<file path="src/rtl/mono_rx_readout_seq.sv">
// mono_rx_readout_seq: MONOPIX token readout sequencer driving RX_FREEZE/RX_READ
//   CLK_BX, RST          : clock, synchronous active-high reset
//   CONF_EN              : enable; its rising edge clears READ_CNT and DONE
//   CONF_TOKEN_WAIT/READ_LEN/DATA_LEN : phase lengths minus 1 (static while BUSY)
//   CONF_MAX_READS       : stop after this many reads, 0 = unlimited
//   RX_TOKEN, BACKPRESSURE : chip token, downstream FIFO full
//   RX_FREEZE, RX_READ, BUSY, READ_CNT, DONE : registered status/strobes
module mono_rx_readout_seq #(
  parameter int CNT_WIDTH  = 8,
  parameter int RCNT_WIDTH = 16
) (
  input  logic                  CLK_BX,
  input  logic                  RST,
  input  logic                  CONF_EN,
  input  logic [CNT_WIDTH-1:0]  CONF_TOKEN_WAIT,
  input  logic [CNT_WIDTH-1:0]  CONF_READ_LEN,
  input  logic [CNT_WIDTH-1:0]  CONF_DATA_LEN,
  input  logic [RCNT_WIDTH-1:0] CONF_MAX_READS,
  input  logic                  RX_TOKEN,
  input  logic                  BACKPRESSURE,
  output logic                  RX_FREEZE,
  output logic                  RX_READ,
  output logic                  BUSY,
  output logic [RCNT_WIDTH-1:0] READ_CNT,
  output logic                  DONE
);
  typedef enum logic [2:0] {S_IDLE, S_WAIT, S_READ, S_DATA, S_HOLD} state_t;
  state_t                r_state;
  state_t                w_next;
  logic [CNT_WIDTH-1:0]  r_cnt;
  logic                  r_en_d;
  logic                  w_en_rise;
  logic                  w_data_last;
  logic                  w_limit;
  logic [RCNT_WIDTH:0]   w_cnt_inc;
  logic [RCNT_WIDTH-1:0] w_cnt_sat;
  assign w_en_rise   = CONF_EN & ~r_en_d;
  assign w_data_last = (r_state == S_DATA) && (r_cnt == CONF_DATA_LEN);
  // unsaturated READ_CNT+1 so the limit compare is exact even at all-ones
  assign w_cnt_inc   = {1'b0, READ_CNT} + (RCNT_WIDTH+1)'(1);
  assign w_cnt_sat   = &READ_CNT ? READ_CNT : w_cnt_inc[RCNT_WIDTH-1:0];
  assign w_limit     = (CONF_MAX_READS != '0) && (w_cnt_inc >= {1'b0, CONF_MAX_READS});
  always_comb begin
    w_next = r_state;
    case (r_state)
      S_IDLE: if (CONF_EN & RX_TOKEN & ~DONE & ~BACKPRESSURE) w_next = S_WAIT;
      S_WAIT: if (r_cnt == CONF_TOKEN_WAIT) w_next = S_READ;
      S_READ: if (r_cnt == CONF_READ_LEN) w_next = S_DATA;
      S_DATA: if (w_data_last) w_next = (w_limit || !CONF_EN) ? S_IDLE :
                                         BACKPRESSURE        ? S_HOLD :
                                         RX_TOKEN            ? S_WAIT : S_IDLE;
      S_HOLD: if (!BACKPRESSURE) w_next = (RX_TOKEN & CONF_EN) ? S_WAIT : S_IDLE;
      default: w_next = S_IDLE;
    endcase
  end
  // outputs decode w_next so they line up with the state register
  always_ff @(posedge CLK_BX) begin
    if (RST) begin
      r_state   <= S_IDLE;
      r_cnt     <= '0;
      r_en_d    <= 1'b0;
      RX_FREEZE <= 1'b0;
      RX_READ   <= 1'b0;
      BUSY      <= 1'b0;
      READ_CNT  <= '0;
      DONE      <= 1'b0;
    end else begin
      r_state   <= w_next;
      r_en_d    <= CONF_EN;
      r_cnt     <= (w_next != r_state) ? '0 : (&r_cnt ? r_cnt : r_cnt + CNT_WIDTH'(1));
      RX_FREEZE <= w_next != S_IDLE;
      RX_READ   <= w_next == S_READ;
      BUSY      <= w_next != S_IDLE;
      READ_CNT  <= w_en_rise ? '0 : (w_data_last ? w_cnt_sat : READ_CNT);
      DONE      <= w_en_rise ? 1'b0 : ((w_data_last & w_limit) ? 1'b1 : DONE);
    end
  end
endmodule

</file>
<file path="config.mk">
export PLATFORM = asap7
export DESIGN_NAME = mono_rx_readout_seq
export DESIGN_NICKNAME = d
export VERILOG_FILES = /design/src/rtl/mono_rx_readout_seq.sv
export SDC_FILE = /design/constraint.sdc
export NUM_CORES = 1
export LEC_CHECK = 0
export BUFFER_PORTS_ARGS = -buffer_cell BUFx2_ASAP7_75t_R
export CAP_MARGIN = 10
export CORE_MARGIN = 2.5
export CORE_UTILIZATION = 40
export CORNER = WC
export DETAILED_ROUTE_END_ITERATION = 10
export PLACE_DENSITY = 0.65
export SYNTH_ARGS = -nofsm -noshare
export SYNTH_HDL_FRONTEND = slang
export SYNTH_SLANG_ARGS = --single-unit
</file>
<file path="constraint.sdc">
# times in ps, capacitances in fF
create_clock -name CLK_BX -period 1550 [get_ports CLK_BX]
set_input_delay 465 -clock CLK_BX [delete_from_list [all_inputs] [get_ports CLK_BX]]
set_output_delay 465 -clock CLK_BX [all_outputs]
set_load 5 [all_outputs]
</file>
== After elaboration in Yosys (flattened, before gate mapping) ==
Cells that the tools add are included.

* Bits in registers: 31
* Input bits: 45

* $add $sub $neg: 2
* $lt $le $gt $ge: 1
* Eq/ne operators: 9
* Muxes and demuxes: 10
* Bitwise logic cells: 9
* Reductions and logical operators: 12

{| class="wikitable"
|+ Operators by type and width
! operator !! count
|-
| 8-bit equality test || 3
|-
| 3-bit two-way mux || 7
|-
| 16-bit by 1-bit adder with 17-bit output (second input constant) || 1
|-
| 17-bit by 16-bit greater-or-equal comparator with 1-bit output || 1
|-
| 16-bit AND reduction || 1
|-
| 16-bit nonzero test || 1
|-
| 3-bit case mux with 5 select lines || 1
|-
| 3-bit by 2-bit equality test with 1-bit output (second input constant) || 3
|-
| 8-bit by 1-bit adder with 8-bit output (second input constant) || 1
|-
| 8-bit AND reduction || 1
|-
| 1-bit AND || 5
|-
| 1-bit inverter || 4
|-
| 2-bit OR reduction || 2
|-
| 3-bit by 1-bit equality test with 1-bit output (second input constant) || 1
|-
| 3-bit equality test (second input constant) || 1
|-
| 3-bit zero test || 1
|-
| 3-bit != test || 1
|-
| 3-bit nonzero test || 1
|-
| 1-bit logical AND || 2
|-
| 1-bit two-way mux || 2
|-
| 2-bit AND reduction || 1
|-
| 1-bit zero test || 1
|-
| 1-bit logical OR || 1
|}

== Logic depth before layout (Yosys ltp) ==
Gate-level depths: netlist of the first run.

* Depth in word-level cells: 9
* Gate-level depth with buffers: 12

== Worst setup path before layout of the first run ==
Ideal clock, no wire load.

* Kind: input port to flip-flop
* Start: in CONF_MAX_READS[7]
* End: reg BUSY
* Arrival time: 892.3 ps
* Data required time: 1541.1 ps
* Slack: 648.8 ps
* Stages on the path: 10
* Path buffers: 1
* Cell sequence: XOR2x2 > OR5x1 > OA31x2 > OA211x2 > AO21x1 > OR3x1 > AO211x2 > AO221x1 > BUFx3 > AO211x2

* Word-level cells in the longest chain between the ends: 7
* Elaborated cells on any way between the ends: 8

{| class="wikitable"
|+ Ends and longest elaborated chain
! what !! line !! source
|-
| from (decl) || 18 || <nowiki>input logic [RCNT_WIDTH-1:0] CONF_MAX_READS,</nowiki>
|-
| 17-bit by 16-bit greater-or-equal comparator with 1-bit output or 16-bit nonzero test (tied branches) || 42 || <nowiki>assign w_limit = (CONF_MAX_READS != '0) && (w_cnt_inc >= {1'b0, CONF_MAX_READS});</nowiki>
|-
| 1-bit logical AND * || 42 ||
|-
| 1-bit logical OR * || 49 || <nowiki>S_DATA: if (w_data_last) w_next = (w_limit || !CONF_EN) ? S_IDLE :</nowiki>
|-
| 3-bit two-way mux * (2 in a row) || 49 ||
|-
| 3-bit case mux with 5 select lines * || 45 || <nowiki>case (r_state)</nowiki>
|-
| 3-bit nonzero test * || 73 || <nowiki>BUSY <= w_next != S_IDLE;</nowiki>
|-
| to (signal assigned) || 64 || <nowiki>BUSY <= 1'b0;</nowiki>
|-
| to (signal assigned) || 73 ||
|-
| to (decl) || 23 || <nowiki>output logic BUSY,</nowiki>
|}

Mark *: on every way between the ends. The rest lies on a longest branch, timed or not.
A chain may end at the register's enable or synchronous reset.

== Worst setup path after layout of the first run ==
Ends and elaborated chain as after synthesis.

==> flow_summary.json, run 1 <==
{
  "status": "completed",
  "yosysSeqAreaShare_pct": 23.85,
  "seq_power_share_pct": 45.6,
  "wl_um": 828,
  "syn_inst": 308,
  "maxCapViolations": 0,
  "htree_levels": 2,
  "finalWorstSetupSlack_ps": 703.3,
  "grt_pass1_wl_um": 1296,
  "track_usage_pct": 4.649,
  "path_clk_slew_ps": 52,
  "power.internal_mw": 0.03200,
  "placementRows": 35,
  "cp_slowest_cell": "OR5x1",
  "worst_path_dominant_cell_family": "compound AO/OA/AOI/OAI gates",
  "grt_pass1_vias": 2722,
  "required_ps": 1627,
  "power.leakage_nw": 557.0,
  "drtIter0Drc": 38,
  "end_kind": "flip-flop",
  "peakVddDrop_uv": 278.8,
  "drive_gt1_share_pct": 50.70,
  "cts_resized": 0,
  "postLayoutCellArea_sq_um": 43.75,
  "cp_max_fo": 4,
  "crit_top_cell": "AO211x2",
  "fillers": 513,
  "m3_usage_pct": 8.180,
  "period_minus_slack_ps": 846.7,
  "critPathKind": "in2reg",
  "p_per_area_nw_per_um2": 970.1,
  "gp_congestion": 0.5681,
  "clockBufferDepth": 2,
  "design.portCount": 65,
  "drc": 0,
  "p_sw_share_pct": 23.29,
  "cts_made_buffers": 5,
  "synthArstFlopShare_pct": 0,
  "antenna_left": 0,
  "min_path_type": "reg2reg",
  "syn_nets": 353,
  "setup_viol": 0,
  "tightestPinTransition_ps": 196.0,
  "p_sw_mw": 0.009888,
  "p_clk_share_pct": 36.7,
  "coreArea_sq_um": 91.34,
  "dr.pass1.iters": 2,
  "portBuffers": 64,
  "vias_per_cell": 6.405,
  "grt_max_degree": 22,
  "yosysTopAreaCell": "DFFHQNx1",
  "overflow": 0,
  "start_util_pct": 41.50,
  "synth.area.top_cells": "DFFHQNx1 24%, XOR2x2 11%, XNOR2x2 6.3%, OR3x1 5.3%, OA21x2 4.8%",
  "netlist_area_sq_um": 37.91,
  "path_buf_inv": 1,
  "r2r_setup_slack_ps": 786,
  "vias": 2735,
  "root_buffer": "BUFx2",
  "arrival_ps": 924,
  "grt_use_m4_pct": 3.272,
  "ys_ff_latch": 31,
  "yosysWarnings": 1,
  "wl_per_cell_um": 1.939,
  "dieArea_sq_um": 217.1,
  "dp_slack_ps": 614.9,
  "startpoint_type": "input pin",
  "rsz0062_at_grt": "no",
  "pwr-share-comb_pct": 17.8,
  "hold_viol_final": 0,
  "slew_headroom_pct": 38.76,
  "fin_crit_sh_pct": 54.63,
  "yosysTopAreaCellShare_pct": 23.85,
  "synthTopCellsByCount": "31 x DFFHQNx1, 31 x INVx1, 27 x XOR2x2",
  "dieHeight_um": 14.73,
  "cts_hold_repair.buffers": 0,
  "synthDistinctLibCells": 34,
  "fin_tns_setup_ps": 0,
  "syn_to_final_growth_pct": 15.42,
  "cts_setup_buffers": 0,
  "fp.dieW_um": 14.73,
  "nets": 401,
  "fmaxAchievable_mhz": 1181,
  "cts_sinks": 31,
  "busiest_layer": "M2",
  "use_m2_pct": 9.719,
  "antenna_cells": 0,
  "cpPeakStageDelay_ps": 71,
  "regArea_sq_um": 9.040,
  "multi_input_area_sq_um": 25.60,
  "path_cells": "BUFx2, XOR2x2, OR5x1, OA31x2, OA211x2, AO21x1, OR3x1, AO211x2, AO32x1, AO211x2",
  "avgSynthCellArea_sq_um": 0.1231,
  "placed_cell_area_sq_um": 42.78,
  "synth_top_flop_cell": "DFFHQNx1",
  "cts_tree": "built",
  "drv_slew": 0,
  "fin_worst_skew_ps": 9.487,
  "hpwl_um": 693.4,
  "insertion_delay_ps": 78
}
[cells by family (layout without fill, tap and decap cells)]
group           count (synthesis)  in the layout  share of synthesized area (%)
simple gates                  112            112                          27.54
compound gates                 62             62                          19.92
flops                          31             31                          23.85
xor+xnor                       44             44                          18.69
buf+inv                        55            104                          8.615
fa+ha+maj                       4              4                          1.385
[tightest hold or removal path, stage by stage (launching register included)]
cell and delay (ps):
DFFHQNx1 91, OA21x2 33, NOR2x1 11
[layout by cell type (no fill, tap or decap), drive strengths merged, types with 6 or more instances in the layout]
| cell | netlist | final |
|---|---|---|
| AND2 | 17 | 17 |
| AND3 | 10 | 10 |
| AND4 | 6 | 6 |
| AO21 | 8 | 8 |
| BUF | 24 | 73 |
| DFFHQN | 31 | 31 |
| INV | 31 | 31 |
| NAND2 | 8 | 8 |
| NOR2 | 17 | 17 |
| OA21 | 18 | 18 |
| OA211 | 8 | 8 |
| OAI21 | 8 | 8 |
| OR2 | 10 | 10 |
| OR3 | 23 | 23 |
| OR4 | 13 | 13 |
| XNOR2 | 17 | 17 |
| XOR2 | 27 | 27 |
[power by group through the flow]
stage / combinational [mW] / sequential, mW / clock [mW]
after floorplan: 0.00551 / 0.0199 / 0
after global routing: 0.00787 / 0.0194 / 0.0164
final: 0.00754 / 0.0194 / 0.0156
after detailed placement: 0.00755 / 0.0202 / 0
after CTS: 0.00757 / 0.0194 / 0.0158
after global placement: 0.00750 / 0.0202 / 0
[worst paths after layout]
path                                        start  depth (start not counted)   end
worst max-delay path            CONF_MAX_READS[7]                         10  BUSY
worst min-delay path                         DONE                          2  DONE
worst max register to register        READ_CNT[0]                          9  BUSY
worst min register to register               DONE                          2  DONE
[state kept, by name (all words and copies together) (netlist names)]
register and cells:
READ_CNT 16, r_state 3, r_cnt 8, r_en_d 1, BUSY 1, DONE 1, RX_READ 1
[metal layers]
metal	up-vias	routed length (um)	share of wire (%)
M7	-	0	0
M4	36	109	13
M3	131	347	42
M6	0	0	0
M1	1150	-	-
M2	1418	330	40
M5	0	41	5.0
[final cells by class]
| cell class | count | share of cell area, % |
|---|---|---|
| Tap cell | 70 | 4.665 |
| Clock buffer | 8 | 2.233 |
| Sequential cell | 31 | 20.66 |
| Timing Repair Buffer | 65 | 10.83 |
| Multi-Input combinational cell | 222 | 58.51 |
| Inverter | 31 | 3.099 |
[stage by stage]
step	hold slack [ps]	power [mW]	utilization [%]	std cells
floorplan	100.2	0.02542	-	308
global placement	109.2	0.02767	46.83	419
detailed placement	108.5	0.02772	46.83	419
CTS	108.5	0.04267	47.90	427
global route	114.9	0.04364	47.90	427
finish	107.1	0.04245	47.90	427
No activity file was read; power rests on OpenSTA's default activity.
==> inputs of run 2 (changes only) <==
Settings changed: PLACE_DENSITY 0.65 to 0.67.
Clock period 1550 ps to 775 ps, I/O delays scaled along.
==> flow_summary.json, run 2 (synthesized netlist as in run 1, its figures left out) <==
{
  "critPathKind": "reg2reg",
  "r2r_setup_slack_ps": 85,
  "holdPathStages": 2,
  "power_mw": 0.07800,
  "m3_usage_pct": 8.250,
  "hold_viol_final": 0,
  "grt_use_m4_pct": 2.500,
  "period_minus_slack_ps": 690.3,
  "fp.dieW_um": 14.73,
  "final_common_cell": "BUFx2",
  "worst_path_dominant_cell_family": "simple AND/OR/NAND/NOR gates",
  "worstReg2RegEnd": "BUSY",
  "drv_slew": 0,
  "drive_gt1_share_pct": 50.97,
  "required_ps": 853,
  "insertion_delay_ps": 77,
  "cts_tree": "built",
  "htree_levels": 2,
  "syn_to_final_growth_pct": 15.23,
  "dp.cells": 421,
  "wl_um": 818,
  "hpwl_um": 700.3,
  "path_cells": "OR5x1, OR4x1, XNOR2x1, XNOR2x1, OR5x1, OR3x1, AO211x2, AO32x1, AO211x2",
  "vias_per_cell": 6.597,
  "power.leakage_nw": 554.6,
  "status": "completed",
  "hp-start": "DONE",
  "clockBufferDepth": 2,
  "final_cells": 429,
  "antenna_left": 0,
  "maxCapViolations": 0,
  "end_kind": "flip-flop",
  "cts_hold_repair.buffers": 0,
  "reg_top3": "READ_CNT x16, r_cnt x8, r_state x3",
  "fmaxAchievable_mhz": 1449,
  "cp_max_fo": 10,
  "vias": 2830,
  "placed_cell_area_sq_um": 42.92,
  "rr_worst_depth": 9,
  "cpPeakStageDelay_ps": 120,
  "placementRows": 35,
  "worstHoldEndpoint": "DONE",
  "rsz0062_at_grt": "no",
  "fin_crit_sh_pct": 89.07,
  "wl_per_cell_um": 1.907,
  "slew_headroom_pct": 42.11,
  "fin_worst_skew_ps": 9.310,
  "cts_made_buffers": 5,
  "postLayoutCellArea_sq_um": 43.68,
  "nets": 403,
  "regMostFlops": "READ_CNT",
  "cp_slowest_cell": "DFFHQNx1",
  "portBuffers": 64,
  "cts_sinks": 31,
  "p_per_area_nw_per_um2": 1786,
  "busiest_layer": "M2",
  "root_buffer": "BUFx2",
  "design.portCount": 65,
  "gp_congestion": 0.5402,
  "grt_pass1_wl_um": 1271,
  "drc": 0,
  "dp_slack_ps": 72.46,
  "grt_max_degree": 17,
  "tightestPinTransition_ps": 185.3,
  "min_path_type": "reg2reg",
  "setup_viol": 0,
  "dieHeight_um": 14.73,
  "use_m2_pct": 9.569,
  "cts_resized": 0,
  "dr.pass1.iters": 4,
  "startpoint_type": "flip-flop",
  "final_cell_mix": "72 x BUFx2, 31 x DFFHQNx1, 31 x INVx1",
  "arrival_ps": 769,
  "grt_pass1_vias": 2623,
  "cts_setup_buffers": 0,
  "start_util_pct": 41.50,
  "r2r_start": "READ_CNT[0]",
  "antenna_cells": 0,
  "drtIter0Drc": 62,
  "largest_reg_flops": 16,
  "fin_tns_setup_ps": 0,
  "path_clk_slew_ps": 51,
  "coreArea_sq_um": 91.34,
  "path_buf_inv": 0,
  "track_usage_pct": 4.519,
  "dieArea_sq_um": 217.1,
  "overflow": 0,
  "peakVddDrop_uv": 665.3,
  "finalWorstSetupSlack_ps": 84.73
}
-- run 2: how the worst max path moves through the flow --
stage                       from   end  slack (ps)  cells past startpoint
2_1_floorplan  CONF_MAX_READS[7]  BUSY         106                     10
3_5_place_dp   CONF_MAX_READS[7]  BUSY          72                     10
4_1_cts              READ_CNT[0]  BUSY          80                      9
6_report             READ_CNT[0]  BUSY          85                      9
5_1_grt              READ_CNT[4]  BUSY          64                      9
3_3_place_gp   CONF_MAX_READS[7]  BUSY          75                     10
-- run 2: metrics by stage --
stage / util, % / hold slack, ps
final: 47.82 / 107.1
after global routing: 47.82 / 111.5
after CTS: 47.82 / 107.7
after detailed placement: 46.99 / 107.7
after global placement: 46.99 / 109.5
after floorplan: - / 100.2
-- run 2: final cells by class --
cell class | instances | area, sq um
Fill cell | 507 | 47.66
Tap cell | 70 | 2.041
Inverter | 31 | 1.356
Sequential cell | 31 | 9.040
Timing Repair Buffer | 67 | 4.884
Clock inverter | 1 | 0.07290
Clock buffer | 7 | 0.6853
Multi-Input combinational cell | 222 | 25.60
-- run 2: worst min-delay path: cells and delay by family, from the launching register on --
kind,cells,cell delay [ps]
flops,1,91
compound gates,1,33
simple gates,1,12
-- run 2: per-layer routing --
layer	vias to the layer above	wire (um)
M1	1153	-
M2	1487	321
M3	147	365
M4	43	81
M5	0	50
M6	0	0
M7	-	0
-- run 2: power breakdown --
part           internal (mW)  switching [mW]
logic                0.00857         0.00556
registers             0.0376        0.000918
clock network         0.0116          0.0132
total                 0.0578          0.0196
==> inputs of run 3 (changes only) <==
Settings changed: CORE_ASPECT_RATIO set to 1.1, TNS_END_PERCENT set to 10.
Clock period 775 ps to 612 ps, I/O delays scaled along.
==> flow_summary.json, run 3 (synthesized netlist as in run 1, its figures left out) <==
{
  "design.portCount": 65,
  "fin_worst_skew_ps": 8.429,
  "final_cell_mix": "93 x BUFx2, 31 x DFFHQNx1, 31 x INVx1",
  "cts_sinks": 31,
  "cts_hold_repair.buffers": 0,
  "critPathKind": "reg2reg",
  "end_kind": "flip-flop",
  "peakVddDrop_uv": 677.9,
  "grt_pass1_wl_um": 1331,
  "hold_viol_final": 0,
  "drc": 0,
  "portBuffers": 64,
  "cts_made_buffers": 5,
  "wl_per_cell_um": 1.796,
  "fin_tns_setup_ps": -4.656,
  "reg_top3": "READ_CNT x16, r_cnt x8, r_state x3",
  "power_mw": 0.09880,
  "min_path_type": "reg2reg",
  "p_per_area_nw_per_um2": 2146,
  "tightestPinTransition_ps": 158.6,
  "track_usage_pct": 4.606,
  "rsz0062_at_grt": "yes",
  "arrival_ps": 694,
  "path_cells": "OR5x1, OR4x1, XNOR2x2, XNOR2x2, OR5x1, OR3x1, AO211x2, AO221x1, AO211x2",
  "maxCapViolations": 0,
  "hpwl_um": 716.5,
  "fmaxAchievable_mhz": 1622,
  "fp.dieW_um": 14.28,
  "antenna_cells": 0,
  "cp_max_fo": 5,
  "period_minus_slack_ps": 616.7,
  "final_common_cell": "BUFx2",
  "grt_pass1_vias": 2865,
  "regMostFlops": "READ_CNT",
  "dp.cells": 451,
  "grt_max_degree": 16,
  "finalWorstSetupSlack_ps": -4.656,
  "drtIter0Drc": 59,
  "vias_per_cell": 6.270,
  "setup_viol": 1,
  "root_buffer": "BUFx2",
  "power.leakage_nw": 606.7,
  "htree_levels": 2,
  "path_clk_slew_ps": 50,
  "syn_to_final_growth_pct": 21.42,
  "antenna_left": 0,
  "status": "finished with violations",
  "cpPeakStageDelay_ps": 99,
  "nets": 430,
  "placementRows": 37,
  "largest_reg_flops": 16,
  "cts_tree": "built",
  "final_cells": 460,
  "start_util_pct": 41.09,
  "dieArea_sq_um": 217.2,
  "coreArea_sq_um": 92.25,
  "gp_congestion": 0.5457,
  "violations": "negative setup slack",
  "wl_um": 826,
  "drv_slew": 0,
  "slew_headroom_pct": 50.45,
  "clockBufferDepth": 2,
  "overflow": 0,
  "fin_crit_sh_pct": 100.8,
  "dr.pass1.iters": 3,
  "insertion_delay_ps": 76,
  "dieHeight_um": 15.21,
  "cp_slowest_cell": "OR5x1",
  "vias": 2884,
  "startpoint_type": "flip-flop",
  "required_ps": 689,
  "drive_gt1_share_pct": 54.40
}
==> run 3: cell count changes in the layout (fill, tap and decap cells not counted) <==
| cell | before | now |
|---|---|---|
| BUFx6f | 0 | 3 |
| BUFx3 | 0 | 3 |
| BUFx2 | 72 | 93 |
==> run 3: path summary, 6_finish.rpt <==
path | to | slack [ps] | from | cells after the start
hold reg to reg | DONE | 108 | DONE | 2
setup reg to reg | BUSY | -5 | READ_CNT[0] | 9
hold / removal | DONE | 108 | DONE | 2
setup / recovery | BUSY | -5 | READ_CNT[0] | 9
==> run 3: per-layer routing <==
| metal | GRT usage (%) | wire length [um] |
|---|---|---|
| M2 | 9.615 | 331 |
| M3 | 8.404 | 356 |
| M4 | 2.452 | 82 |
| M5 | 2.135 | 56 |
| M6 | 0 | 0 |
| M7 | 0 | 0 |
==> run 3: through the flow <==
| stage | cell area [sq um] | hold slack, ps | utilization [%] | worst slack, ps |
|---|---|---|---|---|
| after floorplan | 37.91 | 100.2 | - | -38.25 |
| after global placement | 45.13 | 108.1 | 48.92 | -31.94 |
| after detailed placement | 45.13 | 107.1 | 48.92 | -33.78 |
| after CTS | 45.94 | 107.2 | 49.80 | -6.827 |
| after global routing | 46.03 | 110.8 | 49.90 | -17.34 |
| final | 46.03 | 107.8 | 49.90 | -4.656 |
==> run 3: cell type report <==
cell class                 instances  area [sq um]
clock buffer                       7        0.6853
clock inverter                     1       0.07290
fill                             516         46.22
inverter                          31         1.356
multi-input combinational        222         25.60
sequential                        31         9.040
tap                               74         2.158
timing repair buffer              94         7.115
==> run 3: timing repair <==
item,in CTS,in global routing
setup buffers,0,1
cloned,0,0
pin swaps,3,4
resized for setup,1,0
setup endpoints to repair,2,3
==> run 3: worst max-delay path, delay by kind of cell (launching register included) <==
| family | cells | cell delay [ps] |
|---|---|---|
| compound gates | 3 | 134 |
| flops | 1 | 87 |
| simple gates | 4 | 290 |
| xor+xnor | 2 | 107 |
==> run 3: power by group <==
part | switching [mW] | leakage [nW] | internal, mW
Combinational | 0.00706 | 516 | 0.0111
Sequential | 0.00118 | 79.0 | 0.0477
Clock | 0.0164 | 11.9 | 0.0147
Total | 0.0247 | 607 | 0.0735
